<file path="config.mk">
export PLATFORM = ihp-sg13g2
export DESIGN_NAME = dht11_scheduler
export DESIGN_NICKNAME = d
export VERILOG_FILES = /design/src/rtl/dht11_scheduler.sv
export SDC_FILE = /design/constraint.sdc
export NUM_CORES = 1
export LEC_CHECK = 0
export BUFFER_PORTS_ARGS = -buffer_cell sg13g2_buf_1
export CORE_MARGIN = 24
export CORE_UTILIZATION = 44
export CTS_BUF_LIST = sg13g2_buf_8
export CTS_CLUSTER_DIAMETER = 50
export DETAILED_ROUTE_END_ITERATION = 16
export PLACE_DENSITY = 0.71
export REMOVE_ABC_BUFFERS = 1
export SETUP_SLACK_MARGIN = 0.15
export SLEW_MARGIN = 20
export SYNTH_ARGS = -nofsm -noshare
export SYNTH_HDL_FRONTEND = slang
export SYNTH_SLANG_ARGS = --single-unit
</file>
<file path="constraint.sdc">
create_clock -name clk -period 1.2 [get_ports clk]
set_input_delay 0.24 -clock clk [delete_from_list [all_inputs] [get_ports clk]]
set_output_delay 0.24 -clock clk [all_outputs]
set_load 0.01 [all_outputs]
</file>
<file path="src/rtl/dht11_scheduler.sv">
// dht11_scheduler: sequences DHT11 measurements for the APB peripheral.
// It issues a one-cycle start pulse to the reader, either periodically or
// on a software request, then waits a fixed conversion window. It samples
// the reader outputs, retries implausible data and holds the last good
// reading along with valid/error/interrupt status.
//
// Ports:
//   clk            system clock
//   rst            synchronous active-high reset
//   en             enables periodic triggering
//   req_now        one-shot software measurement request (ignored when busy)
//   irq_clr        clears irq (a simultaneous set wins)
//   humidity_in    reader humidity    {int, frac}
//   temperature_in reader temperature {int, frac}
//   dht_start      one-cycle start pulse to the reader
//   humidity       last accepted humidity
//   temperature    last accepted temperature
//   valid          humidity/temperature hold an accepted sample
//   busy           high in every state except IDLE
//   err            sticky error, retries exhausted
//   err_count      saturating count of failed samples
//   irq            level interrupt, set on accept or on error
//
// Build option: DHT_SCHED_PLAUSIBILITY_EN enables the range check and the
// retry/error path. When it is undefined every sample is accepted.
module dht11_scheduler #(
    parameter int CLK_DIV   = 100,
    parameter int US_PER_MS = 1000,
    parameter int PERIOD_MS = 2000,
    parameter int WINDOW_MS = 30,
    parameter int RETRY_MS  = 1000,
    parameter int MAX_RETRY = 2
) (
    input  logic        clk,
    input  logic        rst,
    input  logic        en,
    input  logic        req_now,
    input  logic        irq_clr,
    input  logic [15:0] humidity_in,
    input  logic [15:0] temperature_in,
    output logic        dht_start,
    output logic [15:0] humidity,
    output logic [15:0] temperature,
    output logic        valid,
    output logic        busy,
    output logic        err,
    output logic [7:0]  err_count,
    output logic        irq
);

`ifdef DHT_SCHED_PLAUSIBILITY_EN
    localparam bit CHECK_EN = 1'b1;
`else
    localparam bit CHECK_EN = 1'b0;
`endif

    localparam int US_W = (CLK_DIV > 1) ? $clog2(CLK_DIV) : 1;
    localparam int SUB_W = (US_PER_MS > 1) ? $clog2(US_PER_MS) : 1;
    localparam int MS_PW =
        (PERIOD_MS > RETRY_MS) ? PERIOD_MS : RETRY_MS;
    localparam int MS_MAX =
        (MS_PW > WINDOW_MS) ? MS_PW : WINDOW_MS;
    localparam int MS_W = $clog2(MS_MAX + 1);
    localparam int RT_W =
        (MAX_RETRY > 0) ? $clog2(MAX_RETRY + 1) : 1;

    typedef enum logic [2:0] {
        IDLE  = 3'd0,
        TRIG  = 3'd1,
        WAIT  = 3'd2,
        CHECK = 3'd3,
        GAP   = 3'd4
    } state_t;

    state_t            state;
    logic [US_W-1:0]   us_cnt;
    logic [SUB_W-1:0]  sub_cnt;
    logic [MS_W-1:0]   ms_cnt;
    logic [RT_W-1:0]   retry_cnt;

    logic timer_run;
    logic us_wrap;
    logic sub_wrap;
    logic ms_tick;
    logic period_done;
    logic window_done;
    logic retry_done;
    logic leave;
    logic in_range;
    logic sample_ok;

    // The time base only runs in the timed states; in IDLE it runs only
    // while periodic triggering is enabled, so it sits at 0 otherwise.
    always_comb begin
        timer_run = 1'b0;
        unique case (state)
            IDLE:      timer_run = en;
            WAIT, GAP: timer_run = 1'b1;
            default:   timer_run = 1'b0;
        endcase
    end

    assign us_wrap  = (us_cnt == US_W'(CLK_DIV - 1));
    assign sub_wrap = (sub_cnt == SUB_W'(US_PER_MS - 1));
    assign ms_tick  = timer_run && us_wrap && sub_wrap;

    // A "done" fires on the last cycle of the final millisecond, so the
    // state lasts exactly N ms from the cycle its counters were cleared.
    assign period_done = ms_tick && (ms_cnt == MS_W'(PERIOD_MS - 1));
    assign window_done = ms_tick && (ms_cnt == MS_W'(WINDOW_MS - 1));
    assign retry_done  = ms_tick && (ms_cnt == MS_W'(RETRY_MS - 1));

    always_comb begin
        leave = 1'b0;
        unique case (state)
            IDLE:        leave = req_now || period_done;
            TRIG, CHECK: leave = 1'b1;
            WAIT:        leave = window_done;
            GAP:         leave = retry_done;
            default:     leave = 1'b1;
        endcase
    end

    assign in_range = (humidity_in[15:8] <= 8'd100)
                   && (temperature_in[15:8] <= 8'd60)
                   && ({humidity_in, temperature_in} != 32'd0);
    assign sample_ok = !CHECK_EN || in_range;

    always_ff @(posedge clk) begin
        if (rst) begin
            state       <= IDLE;
            us_cnt      <= '0;
            sub_cnt     <= '0;
            ms_cnt      <= '0;
            retry_cnt   <= '0;
            dht_start   <= 1'b0;
            humidity    <= '0;
            temperature <= '0;
            valid       <= 1'b0;
            busy        <= 1'b0;
            err         <= 1'b0;
            err_count   <= '0;
            irq         <= 1'b0;
        end else begin
            dht_start <= 1'b0;
            if (irq_clr) begin
                irq <= 1'b0;
            end

            // Counters restart on every state change.
            if (leave || !timer_run) begin
                us_cnt  <= '0;
                sub_cnt <= '0;
                ms_cnt  <= '0;
            end else begin
                us_cnt <= us_wrap ? '0 : us_cnt + 1'b1;
                if (us_wrap) begin
                    sub_cnt <= sub_wrap ? '0 : sub_cnt + 1'b1;
                    if (sub_wrap) begin
                        ms_cnt <= ms_cnt + 1'b1;
                    end
                end
            end

            unique case (state)
                IDLE: begin
                    if (req_now || period_done) begin
                        state     <= TRIG;
                        dht_start <= 1'b1;
                        busy      <= 1'b1;
                    end
                end
                TRIG: begin
                    state <= WAIT;
                end
                WAIT: begin
                    if (window_done) begin
                        state <= CHECK;
                    end
                end
                CHECK: begin
                    state <= IDLE;
                    busy  <= 1'b0;
                    if (sample_ok) begin
                        humidity    <= humidity_in;
                        temperature <= temperature_in;
                        valid       <= 1'b1;
                        err         <= 1'b0;
                        irq         <= 1'b1;
                        retry_cnt   <= '0;
                    end else begin
                        if (err_count != 8'hFF) begin
                            err_count <= err_count + 1'b1;
                        end
                        if (retry_cnt < RT_W'(MAX_RETRY)) begin
                            retry_cnt <= retry_cnt + 1'b1;
                            state     <= GAP;
                            busy      <= 1'b1;
                        end else begin
                            err       <= 1'b1;
                            irq       <= 1'b1;
                            retry_cnt <= '0;
                        end
                    end
                end
                GAP: begin
                    if (retry_done) begin
                        state     <= TRIG;
                        dht_start <= 1'b1;
                    end
                end
                default: begin
                    state <= IDLE;
                    busy  <= 1'b0;
                end
            endcase
        end
    end

endmodule

</file>
* Word-level counts from Yosys, hierarchy flattened *
Cells that the tools add are included.

operators by class
  equal/unequal tests = 12
  magnitude comparators = 0
  multiply operators = 0
  reductions and logical operators = 17
  divide/modulo/power cells = 0
  bitwise gates (word level) = 1
  add/sub/neg operators = 3
  shifts and indexed selects = 0
  mux-type cells = 14

operator list
  kind                                                               count
  3-bit one-hot mux with 4 select lines                              1
  11-bit by 1-bit adder with 11-bit output, second input constant    1
  11-bit by 10-bit == test with 1-bit output, second input constant  1
  11-bit == test, second input constant                              1
  11-bit by 5-bit == test with 1-bit output, second input constant   1
  10-bit by 1-bit adder with 10-bit output, second input constant    1
  10-bit == test, second input constant                              1
  10-bit 2-to-1 mux                                                  1
  3-bit 2-to-1 mux                                                   3
  7-bit by 1-bit adder with 7-bit output, second input constant      1
  7-bit == test, second input constant                               1
  3-bit by 2-bit == test with 1-bit output, second input constant    2
  2-bit inequality test, second input constant                       3
  1-bit one-hot mux with 2 select lines                              3
  3-bit OR reduction                                                 2
  1-bit logical AND                                                  5
  1-bit 2-to-1 mux                                                   5
  2-bit AND reduction                                                2
  2-bit OR reduction                                                 2
  3-bit by 1-bit == test with 1-bit output, second input constant    1
  3-bit == test, second input constant                               1
  3-bit zero test                                                    1
  1-bit one-hot mux with 3 select lines                              1
  3-bit AND reduction                                                1
  other kinds (4)                                                    5

storage, ports and cells
  input bits = 37
  RAM bits = 0
  register bits = 67
  latch bits = 0
  logic and storage cells = 57
  output and inout bits = 45
  ROM bits = 0
  memories kept = 0

* Longest topological paths before layout *
Gate-level depths: netlist of run 1.

  depth in word-level cells = 10
  depth in mapped cells = 7
  mapped depth without buffers = 5

* Worst setup path after synthesis of run 1 *
No wires, ideal clock.

  path kind = register -> register
  start point = reg sub_cnt[5]
  end point = reg ms_cnt[0]
  cell stages (with the launch flop) = 7
  path buffers = 1
  setup slack = -0.114 ns
  clock period less this slack = 1.314 ns
  arrival time = 1.193 ns
  library setup time = 0.120 ns
  required time = 1.080 ns
  cells stage by stage = dfrbpq_1 > nand2_1 > nor4_1 > nand4_1 > a22oi_1 > buf_2 > nor2_1

on the way
  word-level cells in the longest chain between the ends = 7
  elaborated cells between the ends (all ways) = 10
  classes of those cells = 1 x eq/ne; 1 x mux; 8 x reduce/logical

ends and longest elaborated chain
  what                                   line  text
  start: declaration                     77    logic [SUB_W-1:0] sub_cnt;
  start signal: assignment               158   sub_cnt <= sub_wrap ? '0 : sub_cnt + 1'b1;
  10-bit == test (*)                     104   assign sub_wrap = (sub_cnt == SUB_W'(US_PER_MS - 1));
  1-bit logical AND                      105   assign ms_tick = timer_run && us_wrap && sub_wrap;
  1-bit logical AND                      109   assign period_done = ms_tick && (ms_cnt == MS_W'(PERIOD_MS - 1));
  1-bit logical OR                       116   IDLE: leave = req_now || period_done;
  1-bit one-hot mux with 3 select lines  115   unique case (state)
  1-bit logical OR                       151   if (leave || !timer_run) begin
  2-bit OR reduction (no source line)    -
  end signal: assignment                 160   ms_cnt <= ms_cnt + 1'b1;
  end: declaration                       78    logic [MS_W-1:0] ms_cnt;

Mark *: on every way between the ends. The rest lies on a longest branch, timed or not.
A chain may end at the register's enable or synchronous reset.

* Final worst setup path of run 1 *
  start point = reg sub_cnt[0]
  end point = reg us_cnt[6]

on the way
  word-level cells in the longest chain between the ends = 7
  elaborated cells between the ends (all ways) = 9
  classes of those cells = 1 x eq/ne; 1 x mux; 7 x reduce/logical

ends and longest elaborated chain
  what                                       line  text
  10-bit == test (*)                         104
  1-bit logical AND (*)                      105
  1-bit logical AND                          109
  1-bit logical OR                           116
  1-bit one-hot mux with 3 select lines (*)  115
  1-bit logical OR (*)                       151
  3-bit OR reduction (no source line) (*)    -
  end signal: assignment                     156   us_cnt <= us_wrap ? '0 : us_cnt + 1'b1;
  end: declaration                           76    logic [US_W-1:0] us_cnt;

Marks and branches as above.

==> summary.txt, run 1 <==
Pwr
  • Flop pwr share: 0.604
  • Power Internal: roughly 4.2 mW
  • Leak: roughly 320 nW
  • Switching Power: 0.831 mW
  • Overall Power: 5.08 mW
  • Switch share: 0.164
  • Worst vdd ir: 13.6 mV
  • Power share of the clock group: 0.337
  • Cell area power density: around 650 mW/mm^2
  • Combinational share of power: 0.059

Placement
  • Placer Congestion: 0.568
  • PortBufs: 72
  • Post-place setup slack: -0.174 ns
  • Post-DP HPWL: 8870 um

Setup path
  • Critical Path AT: approximately 1.4 ns
  • WS Path Type: register to register
  • CP Launch Type: register
  • Crit path required time: 1.30 ns
  • Crit-path max FO: 7
  • Critical Path Sink Type: register

Drt
  • Drt via density: between 4 and 5
  • Highest metal layer with signal wires: Metal4
  • First-pass iteration count of the detailed router: 4
  • WL Metal3: roughly 5200 um
  • Wire length per cell: between 20 and 25 um
  • Post-route ant nets: 0
  • Initial drt markers: 142
  • WL Metal2: ~5800 um
  • Final WL: around 11000 um
  • Metal4 routed wirelength: about 200 um
  • Total number of vias: 2736
  • Drt drc: 0

Clocking
  • CTS Buf Count: 17
  • CTS sink cnt: between 60 and 70
  • Max Buffers Root-to-Sink: 2
  • CTS tree: done
  • Worst-Skew Late Latency: 0.22 ns
  • CTS HTree Levels: 4
  • CTS root buffer: buf_8
  • CTS clk-pin slew, worst paths: 0.03 ns

STA
  • Fin crit share: 1.06
  • Max-fanout violation count: 1
  • Final Setup Violations: 23
  • RSZ-0062 raised after global routing: yes
  • Setup TNS: -1.40 ns
  • Worst-margin pin slew: between 0.2 and 0.3 ns
  • Slew headroom: 0.890
  • Final Max Slew Viols: 0
  • Post-layout worst setup margin: -0.0695 ns
  • Final Hold Viols: 0
  • Max Fclk: 788 MHz
  • WHS: 0.180 ns
  • Final Critical Period: approximately 1.3 ns
  • Final Skew: approximately 0.0044 ns

Outcome
  • Outcome: finished with violations
  • Failing checks: max-fanout violations, negative setup slack

Synthesis
  • YS warnings: 1
  • Synthesized cell area: between 0.005 and 0.006 mm^2
  • Netlist cell types: 28
  • Avg Inst Size Synth: around 17 um^2
  • Synth Flop Type: dfrbpq_1
  • Number of synthesized register bits: 66
  • Part of the Yosys area used for sequential elements: 0.579
  • Synth Instances: between 300 and 400

Floorplan
  • Die height: ~160 um
  • Die Footprint: 0.0258 mm^2
  • Core area: around 0.012 mm^2
  • Std cell rows: 29
  • Die Width: between 150 and 200 um
  • Tapcells: 0
  • I/O pin cnt: 82
  • Initial core utilization: 0.453

GRT
  • Number of global-route vias before repair: 2800
  • GR Util All Layers: 0.0595
  • First-pass GRT wire length: 17400 um
  • Pin count of the biggest net entering global routing: 17
  • Initial antenna violation count: 0
  • Grt ovf: 0

Run
  • Max cap viols: 0

Layout
  • Layout cell share with drive strength beyond 1: 0.115
  • Synthesis-to-layout area growth: 39.1%
  • Fin util: 0.631
  • # diodes: 0
  • Area of the multi-input gates: about 0.0023 mm^2
  • Number of fillers in the final layout: about 630
  • Sequential cell area: between 0.003 and 0.004 mm^2
  • Final Net Count: roughly 570

Hold path
  • Worst min path class: primary input to register
synth_stat cells, drive strengths merged (2+ instances only):
library cell / n / area [um^2]
nand3: 8 / 72.6
and2: 6 / 54.4
nand4: 10 / 109
and3: 4 / 50.8
buf: 24 / 178
nor3: 7 / 63.5
nand2b: 4 / 36.3
nor4: 6 / 87.1
xor2: 16 / 232
dfrbpq: 66 / 3230
a21oi: 38 / 345
inv: 3 / 16.3
and4: 2 / 29.0
xnor2: 6 / 87.1
a21o: 2 / 25.4
o21ai: 6 / 54.4
nand3b: 4 / 50.8
nor2: 26 / 189
nand2: 79 / 573
or3: 3 / 38.1
layout by cell type (no fill, tap or decap), drive strengths merged, types with 6 or more instances in the layout:
master,synthesis,layout
nor2,26,26
nand3,8,8
nand2,79,79
nor4,6,6
xnor2,6,6
nand4,10,10
tielo,1,9
xor2,16,16
and2,6,6
tiehi,1,66
o21ai,6,6
nor3,7,7
inv,3,17
a21oi,38,38
buf,24,159
dfrbpq,66,66
cell families (layout without fill, tap and decap cells):
kind of cell,Yosys count,after routing,synth area share
flops,66,66,0.579
compound gates,47,47,0.0780
buf+inv,27,176,0.0348
other cells,2,75,0.00260
xor+xnor,22,22,0.0572
simple gates,162,162,0.248
area by class of cell:
type	instances	share of cell area
inverters	3	0.00210
clock buffers	17	0.0516
clock inverters	14	0.00982
repair buffers	142	0.158
multi-input cells	231	0.292
tie cells	75	0.0701
flip-flops and latches	66	0.417
path summary, 6_finish.rpt:
path                                      from     endpoint  slack (ns)  cells after the start
worst min-delay path            humidity_in[0]  humidity[0]        0.18                      3
worst max-delay path                sub_cnt[0]    us_cnt[6]       -0.07                      8
worst min register to register     humidity[3]  humidity[3]        0.30                      2
worst max register to register      sub_cnt[0]    us_cnt[6]       -0.07                      8
metal layers:
metal / vias to the layer above / GRT usage
Metal3: 39 / 0.0991
Metal1: 1497 / -
Metal2: 1200 / 0.143
Metal4: 0 / 0.000871
Metal5: - / 0
power by group through the flow:
| stage | sequential (mW) | combinational (mW) | clock [mW] |
|---|---|---|---|
| 2_1_floorplan | 3.11 | 0.0995 | 0 |
| 3_3_place_gp | 3.09 | 0.219 | 0 |
| 3_5_place_dp | 3.10 | 0.222 | 0 |
| 4_1_cts | 3.07 | 0.282 | 1.75 |
| 5_1_grt | 3.07 | 0.329 | 1.86 |
| 6_report | 3.07 | 0.298 | 1.71 |
stage by stage:
step | cells | cell area (um^2)
3_5_place_dp | 505 | 6880
6_report | 548 | 7760
4_1_cts | 541 | 7630
2_1_floorplan | 375 | 5930
5_1_grt | 548 | 7760
3_3_place_gp | 505 | 6880
registers in the layout, summed over array words and instances (netlist names), 2 cells and up:
register / flops
temperature: 16
state: 2
us_cnt: 7
sub_cnt: 10
humidity: 16
ms_cnt: 11
worst max-delay path, stage by stage, from the launching register on:
cell,delay (ns)
dfrbpq_2,0.18
nand3_1,0.12
nor4_2,0.15
buf_2,0.13
nand4_1,0.14
a22oi_1,0.18
buf_8,0.14
buf_16,0.08
nor3_2,0.03
repair_timing:
| action | CTS | global route |
|---|---|---|
| endpoints found under the setup margin | 43 | 61 |
| setup buffers | 5 | 7 |
| pin swaps | 19 | 14 |
| hold buffers | 0 | 0 |
| hold endpoints to repair | 0 | 0 |
| resized for setup | 37 | 17 |
(Power assumes the default switching activity.)
==> run 2: changes to the inputs <==
--- a/config.mk
+++ b/config.mk
@@ -6,7 +6,7 @@
 export NUM_CORES = 1
 export LEC_CHECK = 0
 export BUFFER_PORTS_ARGS = -buffer_cell sg13g2_buf_1
-export CORE_MARGIN = 24
+export CORE_ASPECT_RATIO = 0.6
 export CORE_UTILIZATION = 44
 export CTS_BUF_LIST = sg13g2_buf_8
 export CTS_CLUSTER_DIAMETER = 50
==> summary.txt, run 2 (synthesized netlist as in run 1, its figures left out) <==
Outcome
  • Outcome: finished with violations
  • Failing checks: max-fanout violations, negative setup slack

Hold path
  • Worst min path class: primary input to register

STA
  • WHS: 0.183 ns (+0.00320 ns)
  • Post-layout worst setup margin: -0.0714 ns (-0.00183 ns)
  • Final Hold Viols: 0 (unchanged)
  • Worst-margin pin slew: 0.299 ns (+0.0244 ns)
  • Final Max Slew Viols: 0 (unchanged)
  • RSZ-0062 raised after global routing: yes
  • Final Critical Period: 1.27 ns (+0.00183 ns)
  • Final Skew: 0.00453 ns (+0.000173 ns)
  • Fin crit share: 1.06 (+0.00153)
  • Final Setup Violations: 26 (+13%)
  • Setup TNS: -1.24 ns (+0.153 ns)
  • Slew headroom: 0.881 (-0.00972)
  • Max-fanout violation count: 1 (unchanged)
  • Max Fclk: 787 MHz (-0.14%)

Floorplan
  • Std cell rows: 22 (-24%)
  • Tapcells: 0 (unchanged)
  • Die Footprint: 0.0221 mm^2 (-15%)
  • Initial core utilization: 0.463 (+0.00969)
  • Die Width: 180 um (+12%)
  • Die height: 122 um (-24%)
  • I/O pin cnt: 82 (unchanged)
  • Core area: 0.0121 mm^2 (-2.1%)

Layout
  • Final Net Count: 579 (+1.0%)
  • Fin util: 0.647 (+0.0163)
  • Synthesis-to-layout area growth: 39.7%
  • Design area: 0.00780 mm^2 (+0.44%)
  • Leading cell types in the layout, fill and taps excluded: buf_1, nand2_1, tiehi
  • Largest registers: humidity x16, temperature x16, ms_cnt x11
  • # diodes: 0 (unchanged)
  • Layout cell share with drive strength beyond 1: 0.123 (+0.00778)
  • Most common cell after layout, fill and taps aside: buf_1
  • Layout Cells excl Fill: 554 (+1.1%)

Placement
  • Post-place setup slack: -0.0528 ns (+0.122 ns)
  • PortBufs: 72 (unchanged)
  • Post-DP HPWL: 8830 um (-0.40%)
  • Placer Congestion: 0.538 (-5.2%)
  • Post-DP Area: 0.00699 mm^2 (+1.6%)
  • Dpl cells: 512 (+1.4%)

Drt
  • Wire length per cell: 20.2 um (-2.0%)
  • Drt via density: 5.04 (+0.91%)
  • Final WL: 11200 um (-0.92%)
  • Total number of vias: 2791 (+2.0%)
  • Initial drt markers: 170 (+20%)
  • First-pass iteration count of the detailed router: 4 (unchanged)
  • Post-route ant nets: 0 (unchanged)
  • Drt drc: 0 (unchanged)

Clocking
  • Worst-Skew Late Latency: 0.22 ns (about the same)
  • CTS Buf Count: 17 (unchanged)
  • CTS clk-pin slew, worst paths: 0.03 ns (about the same)
  • CTS HTree Levels: 4 (unchanged)
  • CTS sink cnt: 66 (unchanged)
  • CTS tree: done
  • CTS root buffer: buf_8
  • Max Buffers Root-to-Sink: 2 (unchanged)
  • # hold bufs at CTS: 0 (unchanged)

Setup path
  • CP Launch Type: register
  • Crit-path max FO: 5 (-2)
  • Crit path required time: 1.29 ns (about the same)
  • Critical Path Sink Type: register
  • Critical Path AT: 1.36 ns (about the same)
  • WS Path Type: register to register

Pwr
  • Cell area power density: 651 mW/mm^2 (-0.55%)
  • Worst vdd ir: 13.6 mV (+0.18%)
  • Leak: 309 nW (-4.3%)
  • Overall Power: 5.07 mW (-0.11%)

Run
  • Max cap viols: 0 (unchanged)

GRT
  • Initial antenna violation count: 0 (unchanged)
  • First-pass GRT wire length: 17300 um (-0.45%)
  • Number of global-route vias before repair: 2902 (+3.6%)
  • Grt ovf: 0 (unchanged)
  • Pin count of the biggest net entering global routing: 17 (unchanged)
  • GR Util All Layers: 0.0691 (+0.00954)
[run 2: cell count changes in the layout (fill, tap and decap cells not counted), moves of 2 or more]
cell / previous run / this run
dfrbpq_2: 1 / 4
buf_4: 0 / 3
a21oi_1: 35 / 37
a21oi_2: 3 / 1
buf_1: 126 / 128
dfrbpq_1: 65 / 62
[run 2: repair_timing]
| item | CTS | global route |
|---|---|---|
| setup endpoints to repair | 32 | 52 |
| pin swaps | 30 | 13 |
| setup buffers | 6 | 5 |
| resized for setup | 29 | 18 |
[run 2: layer usage]
metal / GRT usage / vias up / wire length (um)
Metal1: - / 1510 / -
Metal2: 0.176 / 1227 / 6070
Metal3: 0.110 / 54 / 4870
Metal4: 0 / 0 / 225
Metal5: 0 / - / 0
[run 2: final timing paths]
| check | end | cells after the start | slack (ns) | from |
|---|---|---|---|---|
| setup reg to reg | ms_cnt[10] | 7 | -0.07 | us_cnt[2] |
| hold reg to reg | valid | 2 | 0.29 | valid |
| setup / recovery | ms_cnt[10] | 7 | -0.07 | us_cnt[2] |
| hold / removal | temperature[6] | 3 | 0.18 | temperature_in[6] |
[run 2: area by class of cell]
class	count	area (um^2)
clock buffers	17	401
clock inverters	14	76.2
fillers	603	4260
inverters	3	16.3
multi-input cells	231	2250
flip-flops and latches	66	3240
tie cells	75	544
repair buffers	148	1270
[run 2: power breakdown]
group / internal, mW / switching [mW]
clock: 1.06 / 0.647
combinational: 0.130 / 0.162
sequential: 3.05 / 0.0195
total: 4.24 / 0.828
[run 2: critical path, stage by stage, from the launching register on]
cell and delay (ns):
dfrbpq_1 0.18, nand3b_1 0.15, nor4_2 0.23, buf_2 0.15
nand3_1 0.08, buf_4 0.10, or3_1 0.15, a21oi_1 0.11
==> run 3: changes to the inputs <==
--- a/config.mk
+++ b/config.mk
@@ -7,11 +7,12 @@
 export LEC_CHECK = 0
 export BUFFER_PORTS_ARGS = -buffer_cell sg13g2_buf_1
 export CORE_ASPECT_RATIO = 0.6
+export CORE_MARGIN = 30
 export CORE_UTILIZATION = 44
 export CTS_BUF_LIST = sg13g2_buf_8
 export CTS_CLUSTER_DIAMETER = 50
 export DETAILED_ROUTE_END_ITERATION = 16
-export PLACE_DENSITY = 0.71
+export PLACE_DENSITY = 0.69
 export REMOVE_ABC_BUFFERS = 1
 export SETUP_SLACK_MARGIN = 0.15
 export SLEW_MARGIN = 20
==> constraint.sdc (replaced) <==
create_clock -name clk -period 1.3 [get_ports clk]
set_input_delay 0.26 -clock clk [delete_from_list [all_inputs] [get_ports clk]]
set_output_delay 0.26 -clock clk [all_outputs]
set_load 0.01 [all_outputs]
==> summary.txt, run 3 (synthesized netlist as in run 1, its figures left out) <==
Placement
  • Post-DP Area: 0.00686 mm^2 (-1.8%)
  • Dpl cells: 495 (-3.3%)
  • Post-DP HPWL: 9340 um (+5.8%)
  • PortBufs: 72 (unchanged)
  • Placer Congestion: 0.529 (-1.7%)

Clocking
  • CTS tree: done
  • CTS Buf Count: 17 (unchanged)
  • Max Buffers Root-to-Sink: 2 (unchanged)
  • Worst-Skew Late Latency: 0.22 ns (about the same)
  • CTS sink cnt: 66 (unchanged)
  • CTS root buffer: buf_8
  • CTS clk-pin slew, worst paths: 0.03 ns (about the same)
  • CTS HTree Levels: 4 (unchanged)
  • # hold bufs at CTS: 0 (unchanged)

GRT
  • Number of global-route vias before repair: 2824 (-2.7%)
  • First-pass GRT wire length: 17700 um (+2.1%)
  • GR Util All Layers: 0.0516 (-0.0175)
  • Initial antenna violation count: 0 (unchanged)
  • Pin count of the biggest net entering global routing: 17 (unchanged)
  • Grt ovf: 0 (unchanged)

Setup path
  • Crit-path cells: nand3b_1, nor4_2, buf_2, nand4_1, a22oi_1, buf_2, buf_8, a21oi_2
  • CP Launch Type: register
  • Worst path most repeated cell: buf_2
  • WS Path Type: register to register
  • Crit-path max FO: 8 (+3)
  • Crit path required time: 1.40 ns (+0.11 ns)
  • Critical Path Sink Type: register
  • Slowest-stage cell, CP: dfrbpq_2
  • Largest delay share family, worst path: simple AND/OR/NAND/NOR gates
  • Worst path max stage delay: 0.18 ns (-0.05 ns)
  • Worst Path Buf+Inv: 3 (+1)
  • Critical Path AT: 1.42 ns (+0.06 ns)
  • Reg2Reg Setup Slack: -0.03 ns (+0.04 ns)

Hold path
  • Worst min path class: primary input to register

Layout
  • Leading cell types in the layout, fill and taps excluded: buf_1, nand2_1, tiehi
  • Final Net Count: 569 (-1.7%)
  • Synthesis-to-layout area growth: 36.5%
  • Design area: 0.00762 mm^2 (-2.3%)
  • Most common cell after layout, fill and taps aside: buf_1
  • Layout Cells excl Fill: 544 (-1.8%)
  • Largest registers: humidity x16, temperature x16, ms_cnt x11
  • Layout cell share with drive strength beyond 1: 0.0919 (-0.0308)
  • # diodes: 0 (unchanged)

Pwr
  • Cell area power density: 611 mW/mm^2 (-6.1%)
  • Worst vdd ir: 9.99 mV (-26%)
  • Leak: 346 nW (+12%)

Run
  • Max cap viols: 0 (unchanged)

Drt
  • Drt via density: 4.95 (-1.7%)
  • Metal4 routed wirelength: 119 um (-47%)
  • WL Metal3: 4800 um (-1.5%)
  • Highest metal layer with signal wires: Metal4
  • Post-route ant nets: 0 (unchanged)
  • Total number of vias: 2694 (-3.5%)
  • First-pass iteration count of the detailed router: 4 (unchanged)
  • WL Metal2: 7010 um (+15%)
  • Final WL: 11900 um (+6.7%)
  • Wire length per cell: 21.9 um (+8.7%)
  • Drt drc: 0 (unchanged)
  • Initial drt markers: 154 (-9.4%)

STA
  • Setup TNS: -0.254 ns (+0.990 ns)
  • Final Critical Period: 1.33 ns (+0.0573 ns)
  • Final Setup Violations: 20 (-23%)
  • Final Hold Viols: 0 (unchanged)
  • Fin crit share: 1.02 (-0.0374)
  • Max-fanout violation count: 1 (unchanged)
  • Post-layout worst setup margin: -0.0287 ns (+0.0427 ns)
  • Final Skew: 0.00321 ns (-0.00132 ns)
  • RSZ-0062 raised after global routing: yes
  • Max Fclk: 753 MHz (-4.3%)
  • Slew headroom: 0.898 (+0.0172)
  • Worst-margin pin slew: 0.256 ns (-0.0432 ns)
  • Final Max Slew Viols: 0 (unchanged)

Floorplan
  • Die height: 147 um (+20%)
  • Tapcells: 0 (unchanged)
  • Die Footprint: 0.0302 mm^2 (+37%)
  • Initial core utilization: 0.443 (-0.0201)
  • Core area: 0.0126 mm^2 (+4.5%)
  • Std cell rows: 23 (+4.5%)
  • I/O pin cnt: 82 (unchanged)
  • Die Width: 205 um (+14%)

Outcome
  • Outcome: finished with violations
  • Failing checks: max-fanout violations, negative setup slack
[run 3: path summary, 6_finish.rpt]
path	start	end	depth (start not counted)
worst max-delay path	us_cnt[2]	ms_cnt[10]	8
worst max register to register	us_cnt[2]	ms_cnt[10]	8
worst min register to register	humidity[7]	humidity[7]	2
worst min-delay path	humidity_in[13]	humidity[13]	3
[run 3: what timing repair did]
item,CTS,global route
setup buffers,9,9
resized for setup,7,20
endpoints found under the setup margin,30,31
pin swaps,19,16
[run 3: worst register-to-register path, delay by kind of cell, from the launching register on]
kind,cells,stage delay [ns]
AND/OR/NAND/NOR,3,0.44
buffers and inverters,3,0.39
flip-flops,1,0.18
AO/OA/AOI/OAI,2,0.19
[run 3: report_power, final]
part	switching, mW	internal [mW]
Clock	0.608	0.982
Combinational	0.141	0.0890
Sequential	0.0188	2.82
[run 3: routing by layer]
layer / track usage / vias up
Metal5: 0 / -
Metal4: 0 / 0
Metal3: 0.0784 / 24
Metal2: 0.134 / 1186
Metal1: - / 1484
[run 3: through the flow]
| step | setup slack, ns | utilization | hold WS, ns | power, mW |
|---|---|---|---|---|
| CTS | 0.0597 | 0.590 | 0.187 | 4.68 |
| global route | -0.107 | 0.605 | 0.190 | 4.80 |
| floorplan | -0.482 | - | 0.283 | 2.96 |
| finish | -0.0287 | 0.605 | 0.205 | 4.65 |
| detailed placement | -0.0378 | 0.545 | 0.291 | 3.08 |
| global placement | 0.0369 | 0.545 | 0.281 | 3.07 |
[run 3: area by class of cell]
type                       instances  area, um^2
sequential                        66        3240
tie                               75         544
timing repair buffer             138        1150
clock buffer                      17         401
fill                             673        4980
clock inverter                    14        76.2
inverter                           3        16.3
multi-input combinational        231        2200
